`config.mk`:
```
export PLATFORM = ihp-sg13g2
export DESIGN_NAME = rf_read_arbiter
export DESIGN_NICKNAME = d
export VERILOG_FILES = /design/src/rtl/rf_read_arbiter.sv
export SDC_FILE = /design/constraint.sdc
export NUM_CORES = 1
export LEC_CHECK = 0
export ABC_AREA = 1
export BUFFER_PORTS_ARGS = -buffer_cell sg13g2_buf_4
export CORE_MARGIN = 30
export CORE_UTILIZATION = 48
export DETAILED_ROUTE_END_ITERATION = 16
export PLACE_DENSITY_LB_ADDON = 0.2
export SYNTH_ARGS = -nofsm -noshare
export SYNTH_HDL_FRONTEND = slang
export SYNTH_SLANG_ARGS = --single-unit
```
`constraint.sdc`:
```
create_clock -name clk -period 2.07 [get_ports clk]
set_input_delay 0.5175 -clock clk [delete_from_list [all_inputs] [get_ports clk]]
set_output_delay 0.5175 -clock clk [all_outputs]
set_load 0.05 [all_outputs]
```
`src/rtl/rf_read_arbiter.sv`:
```
// Round-robin arbiter sharing one register-file read port among NUM_REQ
// requesters. Ports: req_* (issue side), rsp_* (return side), rf_* (RF port),
// stall_cnt (optional stall counter, built only with RF_READ_ARB_STALL_CNT_EN).
module rf_read_arbiter #(
  parameter int NUM_REQ = 4,
  parameter int NUM_REG = 8,
  parameter int REG_BIT = 16,
  localparam int ID_W = $clog2(NUM_REG),
  localparam int PW = $clog2(NUM_REQ)
) (
  input  logic                    clk,
  input  logic                    rst,
  input  logic [NUM_REQ-1:0]      req_vld,
  output logic [NUM_REQ-1:0]      req_rdy,
  input  logic [NUM_REQ*ID_W-1:0] req_addr0,
  input  logic [NUM_REQ*ID_W-1:0] req_addr1,
  output logic [NUM_REQ-1:0]      rsp_vld,
  input  logic [NUM_REQ-1:0]      rsp_rdy,
  output logic [REG_BIT-1:0]      rsp_data0,
  output logic [REG_BIT-1:0]      rsp_data1,
  output logic                    rf_addr_vld,
  input  logic                    rf_addr_rdy,
  output logic [ID_W-1:0]         rf_addr0,
  output logic [ID_W-1:0]         rf_addr1,
  input  logic                    rf_data_vld,
  output logic                    rf_data_rdy,
  input  logic [REG_BIT-1:0]      rf_data0,
  input  logic [REG_BIT-1:0]      rf_data1,
  output logic [15:0]             stall_cnt
);

  logic [PW-1:0] ptr_q, ptr_d;
  logic [PW-1:0] owner_q, owner_d;
  logic          owner_vld_q, owner_vld_d;

  logic          win_vld;
  logic [PW-1:0] win_id;
  logic          accept;
  logic          consume;

  // Scan from ptr upward, wrapping explicitly so non-power-of-two
  // requester counts never index past NUM_REQ-1.
  always_comb begin
    int idx;
    win_vld  = 1'b0;
    win_id   = '0;
    rf_addr0 = '0;
    rf_addr1 = '0;
    for (int k = 0; k < NUM_REQ; k++) begin
      idx = int'(ptr_q) + k;
      if (idx >= NUM_REQ) idx = idx - NUM_REQ;
      if (!win_vld && req_vld[idx]) begin
        win_vld  = 1'b1;
        win_id   = PW'(idx);
        rf_addr0 = req_addr0[idx*ID_W +: ID_W];
        rf_addr1 = req_addr1[idx*ID_W +: ID_W];
      end
    end
  end

  assign rf_addr_vld = win_vld;
  assign accept      = win_vld && rf_addr_rdy;

  always_comb begin
    req_rdy = '0;
    rsp_vld = '0;
    for (int i = 0; i < NUM_REQ; i++) begin
      req_rdy[i] = accept && (win_id == PW'(i));
      rsp_vld[i] = rf_data_vld && owner_vld_q &&
                   (owner_q == PW'(i));
    end
  end

  // With no owner any stray data is sunk.
  assign rf_data_rdy = owner_vld_q ? rsp_rdy[owner_q] : 1'b1;
  assign consume     = rf_data_vld && rf_data_rdy && owner_vld_q;
  assign rsp_data0   = rf_data0;
  assign rsp_data1   = rf_data1;

  always_comb begin
    ptr_d       = ptr_q;
    owner_d     = owner_q;
    owner_vld_d = owner_vld_q;
    if (accept) begin
      owner_d     = win_id;
      owner_vld_d = 1'b1;
      ptr_d       = (win_id == PW'(NUM_REQ-1)) ? '0
                                               : win_id + PW'(1);
    end else if (consume) begin
      owner_vld_d = 1'b0;
    end
  end

  always_ff @(posedge clk) begin
    if (rst) begin
      ptr_q       <= '0;
      owner_q     <= '0;
      owner_vld_q <= 1'b0;
    end else begin
      ptr_q       <= ptr_d;
      owner_q     <= owner_d;
      owner_vld_q <= owner_vld_d;
    end
  end

`ifdef RF_READ_ARB_STALL_CNT_EN
  logic [15:0] stall_q, stall_d;

  always_comb begin
    stall_d = stall_q;
    if (win_vld && !accept && stall_q != 16'hFFFF)
      stall_d = stall_q + 16'd1;
  end

  always_ff @(posedge clk) begin
    if (rst) stall_q <= '0;
    else     stall_q <= stall_d;
  end

  assign stall_cnt = stall_q;
`else
  assign stall_cnt = '0;
`endif

endmodule

```
Word-level counts from Yosys, hierarchy flattened

Index checks and enable logic that the tools add are counted.

Add/sub/neg operators: 8
Multiply operators: 4
$lt $le $gt $ge: 9
Equal/unequal tests: 6
Shifts and indexed selects: 8
Muxes and demuxes: 38
Reductions and logical operators: 21

Operators by type and width:

| operator                                                                       | number |
|---|---|
| 12-bit by 32-bit indexed part select with 3-bit output                         | 8 |
| 32-bit by 4-bit less-than comparator with 1-bit output (second input constant) | 4 |
| 32-bit by 3-bit multiplier with 32-bit output (second input constant)          | 4 |
| 32-bit two-way mux                                                             | 4 |
| 3-bit two-way mux                                                              | 8 |
| 1-bit two-way mux                                                              | 16 |
| 1-bit logical AND                                                              | 15 |
| 3-bit by 3-bit subtractor with 4-bit output (second input constant)            | 3 |
| 1-bit binary-select mux with 2-bit select                                      | 5 |
| 2-bit two-way mux                                                              | 5 |
| 3-bit >= comparator (second input constant)                                    | 3 |
| 2-bit equality test (second input constant)                                    | 4 |
| 2-bit by 2-bit adder with 3-bit output (second input constant)                 | 2 |
| 2-bit by 1-bit equality test with 1-bit output (second input constant)         | 2 |
| 2-bit zero test                                                                | 2 |
| 2-bit by 3-bit subtractor with 4-bit output (second input constant)            | 1 |
| 2-bit by 1-bit adder with 3-bit output (second input constant)                 | 1 |
| 2-bit by 3-bit >= comparator with 1-bit output (second input constant)         | 1 |
| 1-bit zero test                                                                | 3 |
| 2-bit by 3-bit less-than comparator with 1-bit output (second input constant)  | 1 |
| 2-bit by 1-bit adder with 2-bit output (second input constant)                 | 1 |
| 2-bit nonzero test                                                             | 1 |

Register bits: 5
Input bits: 68
Output and inout bits: 64
Logic and storage cells: 97

Logic depth before layout (Yosys ltp)

Gate-level depths: netlist of run 1.

Word-level depth: 17
Depth in mapped cells: 14
Depth with buffers taken out: 14

Worst setup path after synthesis of run 1

No wires, ideal clock.

Path type: input-to-output
From: input req_vld[0]
To: output req_rdy[3]
Arrival: 1.634 ns
Required time: 1.553 ns
Path slack: -0.081 ns
Stages on the path: 6
Path buffers: 0
Cell sequence: nand2_1 nand2_1 nor2_1 nand2_1 nand2_1 nor3_1

Word-level cells in the longest chain between the ends: 15
Elaborated cells on any way between the ends: 29
Classes of those cells: eq/ne (1); mux (20); reduce/logical (8)

RTL lines:

| element                                              | RTL line | text |
|---|---|---|
| start: declaration                                   | 13       | `input logic [NUM_REQ-1:0] req_vld,` |
| 1-bit binary-select mux with 2-bit select            | 52       | `if (!win_vld && req_vld[idx]) begin` |
| 1-bit two-way mux (implied by the code) (2 in a row) | 52       |  |
| 1-bit two-way mux                                    | 52       |  |
| 1-bit zero test                                      | 52       |  |
| 1-bit logical AND                                    | 52       |  |
| 1-bit two-way mux                                    | 52       |  |
| 1-bit zero test                                      | 52       |  |
| 1-bit logical AND                                    | 52       |  |
| 1-bit two-way mux                                    | 52       |  |
| 1-bit zero test                                      | 52       |  |
| 1-bit logical AND                                    | 52       |  |
| 1-bit two-way mux *                                  | 52       |  |
| net rf_addr_vld                                      | 21       | `output logic rf_addr_vld,` |
| 1-bit logical AND *                                  | 62       | `assign accept = win_vld && rf_addr_rdy;` |
| 1-bit logical AND *                                  | 68       | `req_rdy[i] = accept && (win_id == PW'(i));` |
| end: declaration                                     | 14       | `output logic [NUM_REQ-1:0] req_rdy,` |

Mark *: on every way through the listed nets, which the timed path passes. The rest lies on a longest branch. The select of a mux whose other input is x is not followed.

Worst setup path after layout of run 1

From: input req_vld[3]
To: output rf_addr0[0]

Word-level cells in the longest chain between the ends: 13
Elaborated cells on any way between the ends: 25
Classes of those cells: mux (19); reduce/logical (6)

RTL lines:

| element                                              | RTL line | text |
|---|---|---|
| 1-bit binary-select mux with 2-bit select            | 52       |  |
| 1-bit two-way mux (implied by the code) (2 in a row) | 52       |  |
| 1-bit two-way mux                                    | 52       |  |
| 1-bit zero test                                      | 52       |  |
| 1-bit logical AND                                    | 52       |  |
| 1-bit two-way mux                                    | 52       |  |
| 1-bit zero test                                      | 52       |  |
| 1-bit logical AND                                    | 52       |  |
| 1-bit two-way mux                                    | 52       |  |
| 1-bit zero test                                      | 52       |  |
| 1-bit logical AND                                    | 52       |  |
| 3-bit two-way mux *                                  | 52       |  |
| end: declaration                                     | 23       | `output logic [ID_W-1:0] rf_addr0,` |

Every way passes the cells marked *; elsewhere a longest branch is shown, timed or not. The select of a mux whose other input is x is not followed.

==> impl_metrics.csv, run 1 <==
group,metric,value,unit
critical_path,cp.arrival,1.51,ns
placed_design,portBuffers,51,
sta,final_max_slew_viol_count,0,
grt,first_global_vias,1951,
detailed_routing,route.metal4.wl,396,um
critical_path,critical_path.startpoint_type,"input port",
power_and_ir_drop,static-leakage-power,0.149,uW
critical_path,reg2reg_setup_slack,0.70,ns
placed_design,dpl.cell_count,355,
status,run_status,"complete, no violations",
grt,global_route.usage.total,5.82,%
synthesis,synthesis.yosys.warnings,1,
detailed_routing,drt_wl_total,8180,um
layout,drive_above_1_share,25.8,%
sta,final_min_period_over_clock_period,98.0,%
critical_path,setup.worst_path.end_class,"output pin",
sta,final.min_clock_period,2.03,ns
die,nWellTaps,0,
grt,globalRouteOverflowTotal,0,
synthesis,synth-xor-area-share,0.522,%
clock_tree,clockBufferDepth,2,
clock_tree,clock_latency,0.16,ns
hold_path,timing.hold.worst.class,"reg2reg",
detailed_routing,detail_route.iter0.violations,91,
placed_design,detailedPlacementHpwl,6920,um
sta,hold_ws,0.310,ns
die,fp.dieArea,18500,um2
clock_tree,clock_sinks,5,
detailed_routing,average_routed_wire_per_standard_cell,22.0,um
critical_path,slowest_stage,"nand2_2",
detailed_routing,route.vias.total,2069,
synthesis,main_combinational_cell_family_by_area_after_synthesis,"simple AND/OR/NAND/NOR gates",
synthesis,synth_top_cell_area_share,19.8,%
critical_path,critPathMostFrequentCell,"nor2_2",
layout,total_nets_final,441,
synthesis,synthesis.area,2780,um2
synthesis,synth_simple_gate_area_share,46.4,%
power_and_ir_drop,irDropWorstVdd,11.1,mV
sta,pins_over_their_fanout_limit,0,
clock_tree,cts-root-buf,"buf_4",
sta,timing.clock.skew,0.00189,ns
synthesis,synth_mux_area_share,0,%
clock_tree,cts.clk_slew.worst_paths,0.03,ns
synthesis,flip_flop_and_latch_count_after_synthesis,5,
grt,grt_start_max_net_pins,9,
sta,hold_viol_final,0,
synthesis,synthDistinctLibCells,27,
sta,final.setup.tns,0,ns
synthesis,complex_gate_fraction_of_the_synthesized_area,22.0,%
clock_tree,cts.hold.buffers_added,0,
detailed_routing,metal2_length,4410,um
sta,worstMarginPinSlew,0.295,ns
layout,num_antenna_cells,0,
sta,max_slew_margin,88.2,%
placed_design,placed_area,3460,um2
synthesis,syn_inst_count,312,
layout,fillerInstances,337,
synthesis,post-synth-top-area-cell,"nand2_1",
clock_tree,cts_made_buffers,3,
critical_path,critical_path.max_fanout,5,
placed_design,place_congestion,0.507,
detailed_routing,route.metal3.wl,3370,um
layout,final_core_utilization,64.1,%
detailed_routing,post-route-drc-count,0,
layout,layoutNonFillerInstCount,372,
critical_path,path_class,"in2out",
detailed_routing,drt-vias-per-instance,5.56,
synthesis,most_area_consuming_cells_after_synthesis,"nand2_1 20%, buf_1 14%, o21ai_1 9.1%",
detailed_routing,drtAntennaViolNets,0,
die,die_y,136,um
clock_tree,tritoncts,"done",
grt,antenna_violations_before_repair,0,
detailed_routing,detail_route.first_pass.iterations,4,
critical_path,slowest_delay,0.14,ns
die,initial_standard_cell_utilization_of_the_core,48.5,%
sta,clock.fmax,0.493,GHz
critical_path,critical_path.cell_chain,"buf_4 > nand2_2 > inv_1 > nor2_2 > nor2_2 > nor2_2 > nand2_2 > buf_1 > buf_1 > a21o_1 > nand4_1 > buf_4",
grt,grt_first_pass_wirelength,12300,um
clock_tree,cts_h_tree_depth,1,
power_and_ir_drop,power_density,437,nW/um2
synthesis,synth.avg_cell_area,8.92,um2
die,die_width,136,um
sta,setup_viol,0,
die,row_count,20,
layout,layout.cell_area.non_filler,3670,um2
detailed_routing,top_signal_layer_used,"Metal4",
synthesis,yosysSeqAreaShare,8.80,%
critical_path,crit_required,1.55,ns
run,timing.max_cap.violations,0,
die,core,5730,um2
layout,synthToLayoutAreaGrowth,32.0,%
die,boundaryPins,132,
metrics by stage:
step	power [uW]	setup slack, ns
after global placement	1410	0.0275
after floorplan	1070	0.00718
after global routing	1730	-0.0281
final	1610	0.0407
after CTS	1500	0.0104
after detailed placement	1410	0.0146
synthesized netlist by cell type (all sizes together):
master and n:
xnor2 1, nand4 5, nor3 11, nor2 24
nand2 86, a21oi 15, o21ai 28, nand3 23
buf 56, inv 32, a22oi 7, a221oi 7
tielo 1, nor2b 3, a21o 3, nand2b 1
dfrbpq 5, and2 3, tiehi 1
power breakdown:
group          switching (uW)  internal (uW)  total [uW]
clock network            26.9           54.2        81.1
logic                     846            503        1350
registers                16.6            160         176
metal layers:
layer,up-vias,global-route usage [%]
Metal3,69,8.54
Metal2,919,15.5
Metal1,1081,-
Metal4,0,0.102
Metal5,-,0
flip-flops by register name, summed over array words and instances, names as in the netlist:
register and flops:
ptr_q 2, owner_vld_q 1, owner_q 2
repair_timing:
action	in CTS	in global routing
gates resized for setup	0	21
setup buffers	0	13
endpoints found under the hold margin	0	0
endpoints found under the setup margin	0	10
placed cells by master (no fill, tap or decap), drive strengths merged:
cell    instances
a22oi           7
tiehi           5
o21ai          28
inv            33
a21oi          15
a221oi          7
nand2b          1
and2            3
a21o            3
xnor2           1
nor2           24
nor3           11
nor2b           3
dfrbpq          5
nand2          86
tielo          16
nand3          23
nand4           5
buf            96
critical path: cells and delay by family:
| family | cells | cell delay, ns |
|---|---|---|
| AND/OR/NAND/NOR | 6 | 0.50 |
| AO/OA/AOI/OAI | 1 | 0.10 |
| buffers and inverters | 5 | 0.39 |
kinds of logic (layout without fill, tap and decap cells):
family,after synthesis,in the layout
xor+xnor,1,1
buf+inv,88,129
other cells,2,21
simple gates,156,156
flops,5,5
compound gates,60,60
cell type report:
| type | count | area (um2) | area share (%) |
|---|---|---|---|
| inverter | 32 | 187 | 5.09 |
| tie | 21 | 152 | 4.15 |
| clock inverter | 1 | 5.44 | 0.148 |
| clock buffer | 3 | 43.5 | 1.19 |
| multi-input combinational | 217 | 1960 | 53.4 |
| sequential | 5 | 247 | 6.72 |
| timing repair buffer | 93 | 1080 | 29.3 |
path summary, 6_finish.rpt:
path               startpoint          end  cells past startpoint
setup / recovery   req_vld[3]  rf_addr0[0]                     12
hold / removal    owner_vld_q  owner_vld_q                      2
setup reg to reg     ptr_q[0]     ptr_q[1]                     12
hold reg to reg   owner_vld_q  owner_vld_q                      2
Note: power is estimated with default switching activity, not from simulation.
==> inputs of run 2 (changes only) <==
--- a/config.mk
+++ b/config.mk
@@ -8,9 +8,10 @@
 export ABC_AREA = 1
 export BUFFER_PORTS_ARGS = -buffer_cell sg13g2_buf_4
 export CORE_MARGIN = 30
-export CORE_UTILIZATION = 48
+export CORE_UTILIZATION = 44
 export DETAILED_ROUTE_END_ITERATION = 16
 export PLACE_DENSITY_LB_ADDON = 0.2
 export SYNTH_ARGS = -nofsm -noshare
 export SYNTH_HDL_FRONTEND = slang
 export SYNTH_SLANG_ARGS = --single-unit
+export TNS_END_PERCENT = 30
==> constraint.sdc (replaced) <==
create_clock -name clk -period 2.3 [get_ports clk]
set_input_delay 0.575 -clock clk [delete_from_list [all_inputs] [get_ports clk]]
set_output_delay 0.575 -clock clk [all_outputs]
set_load 0.05 [all_outputs]
==> impl_metrics.csv, run 2 (synthesized netlist as in run 1, its figures left out) <==
group,metric,value,unit
hold_path,timing.hold.worst.class,"reg2reg",
layout,layout.cells.most_common,"nand2_1",
sta,worstMarginPinSlew,0.249,ns
clock_tree,clockBufferDepth,2,
clock_tree,cts.repair.resized,0,
critical_path,crit_required,1.73,ns
power_and_ir_drop,irDropWorstVdd,5.42,mV
critical_path,path_class,"in2out",
clock_tree,post_cts_setup_bufs,0,
sta,timing.clock.skew,0.000518,ns
grt,global_route.usage.total,5.43,%
placed_design,detailedPlacementHpwl,6870,um
layout,num_antenna_cells,0,
detailed_routing,metal2_length,4230,um
sta,worst_slack,0.155,ns
placed_design,setup_slack_after_placement,0.119,ns
sta,hold_viol_final,0,
placed_design,place_congestion,0.524,
detailed_routing,route.metal4.wl,186,um
critical_path,critical_path.startpoint_type,"input port",
critical_path,cp.arrival,1.57,ns
detailed_routing,average_routed_wire_per_standard_cell,22.3,um
clock_tree,cts-root-buf,"buf_4",
detailed_routing,detail_route.first_pass.iterations,4,
layout,multiInputGateArea,1920,um2
grt,antenna_violations_before_repair,0,
detailed_routing,post-route-drc-count,0,
clock_tree,cts.hold.buffers_added,0,
placed_design,dpl.cell_count,349,
clock_tree,clock_latency,0.16,ns
die,row_count,20,
layout,drive_above_1_share,21.2,%
detailed_routing,drt_wl_total,7880,um
grt,first_global_vias,2019,
die,fp.dieArea,19500,um2
layout,total_nets_final,422,
layout,synthToLayoutAreaGrowth,24.3,%
clock_tree,cts_made_buffers,3,
layout,fillerInstances,400,
sta,clock.fmax,0.466,GHz
clock_tree,cts.clk_slew.worst_paths,0.03,ns
sta,setup_viol,0,
grt,grt_first_pass_wirelength,12300,um
die,core,5990,um2
die,die_width,140,um
detailed_routing,top_signal_layer_used,"Metal4",
power_and_ir_drop,power_density,382,nW/um2
die,nWellTaps,0,
sta,final_min_period_over_clock_period,93.3,%
grt,globalRouteOverflowTotal,0,
clock_tree,tritoncts,"done",
detailed_routing,route.vias.total,1948,
die,boundaryPins,132,
die,die_y,140,um
run,timing.max_cap.violations,0,
layout,mostFrequentLayoutCells,"76 x nand2_1, 54 x buf_4, 31 x inv_1",
layout,ff_latch_area,245,um2
detailed_routing,drt-vias-per-instance,5.52,
clock_tree,cts_h_tree_depth,1,
detailed_routing,drtAntennaViolNets,0,
detailed_routing,detail_route.iter0.violations,84,
status,run_status,"complete, no violations",
die,initial_standard_cell_utilization_of_the_core,46.5,%
grt,grt_start_max_net_pins,9,
detailed_routing,route.metal3.wl,3460,um
sta,final.min_clock_period,2.14,ns
clock_tree,clock_sinks,5,
sta,pins_over_their_fanout_limit,0,
layout,layoutNonFillerInstCount,353,
sta,hold_ws,0.312,ns
sta,max_slew_margin,90.1,%
power_and_ir_drop,static-leakage-power,0.169,uW
sta,final_max_slew_viol_count,0,
layout,top_regs,"owner_q (2), ptr_q (2), owner_vld_q (1)",
critical_path,setup.worst_path.end_class,"output pin",
placed_design,portBuffers,51,
critical_path,critical_path.max_fanout,5,
==> run 2: changes by cell type in the layout (fill, tap and decap cells not counted) <==
| cell | before | now |
|---|---|---|
| buf_1 | 34 | 22 |
| buf_2 | 8 | 1 |
| buf_4 | 52 | 54 |
| buf_8 | 2 | 0 |
| dfrbpq_1 | 4 | 5 |
| dfrbpq_2 | 1 | 0 |
| inv_1 | 28 | 31 |
| inv_2 | 4 | 1 |
| nand2_1 | 71 | 76 |
| nand2_2 | 15 | 10 |
| nor2_1 | 17 | 21 |
| nor2_2 | 7 | 3 |
| nor3_1 | 8 | 9 |
| nor3_2 | 3 | 2 |
==> run 2: layout make-up <==
class	count	area share (%)
Clock inverter	1	0.157
Clock buffer	3	1.26
Tie cell	21	4.41
Sequential cell	5	7.08
Timing Repair Buffer	74	26.3
Inverter	32	5.25
Multi-Input combinational cell	217	55.6
==> run 2: worst max-delay path, cell delays in order <==
cell	delay, ns
buf_4	0.06
nand2_1	0.04
nand2_1	0.10
nand2_2	0.07
nand2_1	0.08
nand2b_2	0.18
inv_1	0.11
nand3_1	0.09
and2_1	0.09
nand4_1	0.04
buf_4	0.14
==> run 2: path summary, 6_finish.rpt <==
path	depth (start not counted)	endpoint	start	slack [ns]
setup reg to reg	13	ptr_q[1]	ptr_q[1]	0.86
hold / removal	2	owner_vld_q	owner_vld_q	0.31
setup / recovery	11	rf_addr1[2]	req_vld[2]	0.16
hold reg to reg	2	owner_vld_q	owner_vld_q	0.31
==> run 2: metrics by stage <==
step	util [%]	cell area (um2)	power [uW]	setup TNS, ns
3_5_place_dp	56.8	3400	1250	0
2_1_floorplan	-	2920	956	0
6_report	57.8	3460	1320	0
5_1_grt	57.8	3460	1430	-0.000860
3_3_place_gp	56.8	3400	1240	0
4_1_cts	57.7	3450	1320	0
==> run 2: per-layer routing <==
metal,track usage (%),vias up
Metal4,0.0930,0
Metal3,8.69,44
Metal2,13.5,863
Metal1,-,1041
Metal5,0,-
==> run 2: power by group <==
part	switching (uW)	internal, uW	total [uW]
Sequential	19.3	143	162
Combinational	711	374	1090
Clock	23.7	48.7	72.5
==> inputs of run 3 (changes only) <==
--- a/config.mk
+++ b/config.mk
@@ -6,7 +6,7 @@
 export NUM_CORES = 1
 export LEC_CHECK = 0
 export ABC_AREA = 1
-export BUFFER_PORTS_ARGS = -buffer_cell sg13g2_buf_4
+export BUFFER_PORTS_ARGS = -buffer_cell sg13g2_buf_2
 export CORE_MARGIN = 30
 export CORE_UTILIZATION = 44
 export DETAILED_ROUTE_END_ITERATION = 16
==> impl_metrics.csv, run 3 (synthesized netlist as in run 1, its figures left out) <==
group,metric,value,unit
status,run_status,"complete, no violations",
clock_tree,cts_h_tree_depth,1,
sta,hold_viol_final,0,
critical_path,worstSetupEndpoint,"rf_addr0[2]",
sta,hold_ws,0.311,ns
sta,final_min_period_over_clock_period,94.6,%
placed_design,placed_area,3110,um2
layout,synthToLayoutAreaGrowth,13.9,%
clock_tree,clockBufferDepth,2,
die,fp.dieArea,19500,um2
power_and_ir_drop,power.clock.fraction,5.7,%
power_and_ir_drop,internal-power,511,uW
critical_path,ff2ff_path_depth,13,
sta,setup_repair_after_global_routing_missed_its_margin,"false",
critical_path,crit_required,1.73,ns
critical_path,critPathTopFamily,"buffers and inverters",
hold_path,timing.hold.worst.class,"reg2reg",
layout,num_antenna_cells,0,
grt,first_global_vias,1965,
layout,final_core_utilization,52.9,%
grt,grt_start_max_net_pins,9,
clock_tree,cts.hold.buffers_added,0,
critical_path,cp_num_cells,9,
detailed_routing,drtAntennaViolNets,0,
sta,max_slew_margin,89.5,%
die,die_y,140,um
clock_tree,cts_made_buffers,3,
detailed_routing,route.vias.total,1972,
clock_tree,clock_sinks,5,
critical_path,worstPathBufferInverterCount,4,
clock_tree,tritoncts,"done",
sta,final_max_slew_viol_count,0,
die,core,5990,um2
critical_path,critical_path.reg2reg.startpoint,"ptr_q[0]",
detailed_routing,drt-vias-per-instance,5.63,
power_and_ir_drop,switching_power,742,uW
detailed_routing,average_routed_wire_per_standard_cell,22.1,um
layout,mostFrequentLayoutCells,"76 x nand2_1, 53 x buf_2, 32 x inv_1",
clock_tree,clock_latency,0.16,ns
die,nWellTaps,0,
critical_path,critical_path.startpoint_type,"register",
grt,global_route.usage.total,5.31,%
critical_path,setup.worst_path.start,"ptr_q[0]",
detailed_routing,detail_route.iter0.violations,123,
sta,final.setup.tns,0,ns
die,initial_standard_cell_utilization_of_the_core,46.5,%
power_and_ir_drop,irDropWorstVdd,4.05,mV
sta,clock.fmax,0.459,GHz
critical_path,reg2reg_setup_slack,0.83,ns
grt,globalRouteOverflowTotal,0,
sta,worstMarginPinSlew,0.264,ns
critical_path,slowest_stage,"dfrbpq_1",
critical_path,critical_path.cell_chain,"buf_2 > buf_1 > nand2_1 > inv_1 > a221oi_1 > nor3_1 > nor3_1 > nand3_1 > buf_2",
critical_path,path_class,"reg2out",
grt,antenna_violations_before_repair,0,
critical_path,slowest_delay,0.23,ns
power_and_ir_drop,power.combinational.fraction,81.5,%
die,die_width,140,um
clock_tree,cts.clk_slew.worst_paths,0.03,ns
sta,timing.clock.skew,0.00196,ns
placed_design,place_congestion,0.541,
critical_path,worstReg2RegEnd,"ptr_q[1]",
layout,drive_above_1_share,21.7,%
critical_path,cp.arrival,1.60,ns
layout,top_regs,"owner_q (2), ptr_q (2), owner_vld_q (1)",
layout,layout.cell_area.non_filler,3170,um2
power_and_ir_drop,switching_power_share_of_the_total,59.2,%
run,timing.max_cap.violations,0,
clock_tree,cts-root-buf,"buf_4",
grt,grt_first_pass_wirelength,12100,um
die,row_count,20,
sta,final.min_clock_period,2.18,ns
detailed_routing,detail_route.first_pass.iterations,4,
layout,layout.cells.most_common,"nand2_1",
critical_path,setup.worst_path.end_class,"output pin",
sta,pins_over_their_fanout_limit,0,
critical_path,critical_path.max_fanout,8,
sta,setup_viol,0,
placed_design,portBuffers,51,
layout,total_nets_final,419,
power_and_ir_drop,power_density,395,nW/um2
detailed_routing,post-route-drc-count,0,
power_and_ir_drop,share_seq_of_total_power,12.8,%
detailed_routing,drt_wl_total,7740,um
power_and_ir_drop,static-leakage-power,0.177,uW
die,boundaryPins,132,
placed_design,detailedPlacementHpwl,6710,um
-- run 3: how the worst min path moves through the flow --
stage,from,end,slack [ns],cells after the start
detailed placement,owner_vld_q,owner_vld_q,0.30,2
global route,owner_vld_q,owner_vld_q,0.34,2
floorplan,owner_vld_q,owner_vld_q,0.28,2
CTS,owner_vld_q,owner_vld_q,0.31,2
global placement,owner_vld_q,owner_vld_q,0.31,2
finish,owner_vld_q,owner_vld_q,0.31,2
-- run 3: power groups by stage --
| stage | Combinational [uW] | Clock (uW) | Sequential [uW] |
|---|---|---|---|
| after global placement | 1010 | 0 | 162 |
| final | 1020 | 71.4 | 160 |
| after floorplan | 801 | 0 | 155 |
| after global routing | 1120 | 77.7 | 163 |
| after CTS | 1020 | 71.8 | 161 |
| after detailed placement | 1010 | 0 | 162 |
-- run 3: worst reg2reg max path: cells and delay by family (launching register included) --
family | cells | stage delay, ns
simple gates | 12 | 0.92
flops | 1 | 0.25
buf+inv | 1 | 0.18
-- run 3: final cells by class --
cell class	count	area, um2
sequential	5	245
clock inverter	1	5.44
clock buffer	3	43.5
fill	435	2820
multi-input combinational	217	1920
tie	21	152
inverter	32	180
timing repair buffer	71	626
-- run 3: metrics by stage --
stage / total power (uW) / cells / worst slack, ns
4_1_cts: 1250 / 349 / 0.0960
3_3_place_gp: 1170 / 345 / 0.134
2_1_floorplan: 956 / 331 / 0.0340
6_report: 1250 / 350 / 0.124
3_5_place_dp: 1170 / 345 / 0.114
5_1_grt: 1360 / 350 / 0.00570
-- run 3: what timing repair did --
action                                 CTS  global route
setup buffers                            0             1
setup endpoints to repair                0             1
gates resized for setup                  0             1
endpoints found under the hold margin    0             0
-- run 3: metal layers --
layer   vias to the layer above  routed length, um  global-route usage [%]
Metal1                     1033                  -                       -
Metal3                       62               3490                    8.74
Metal2                      877               4010                    12.9
Metal5                        -                  0                       0
Metal4                        0                239                  0.0930
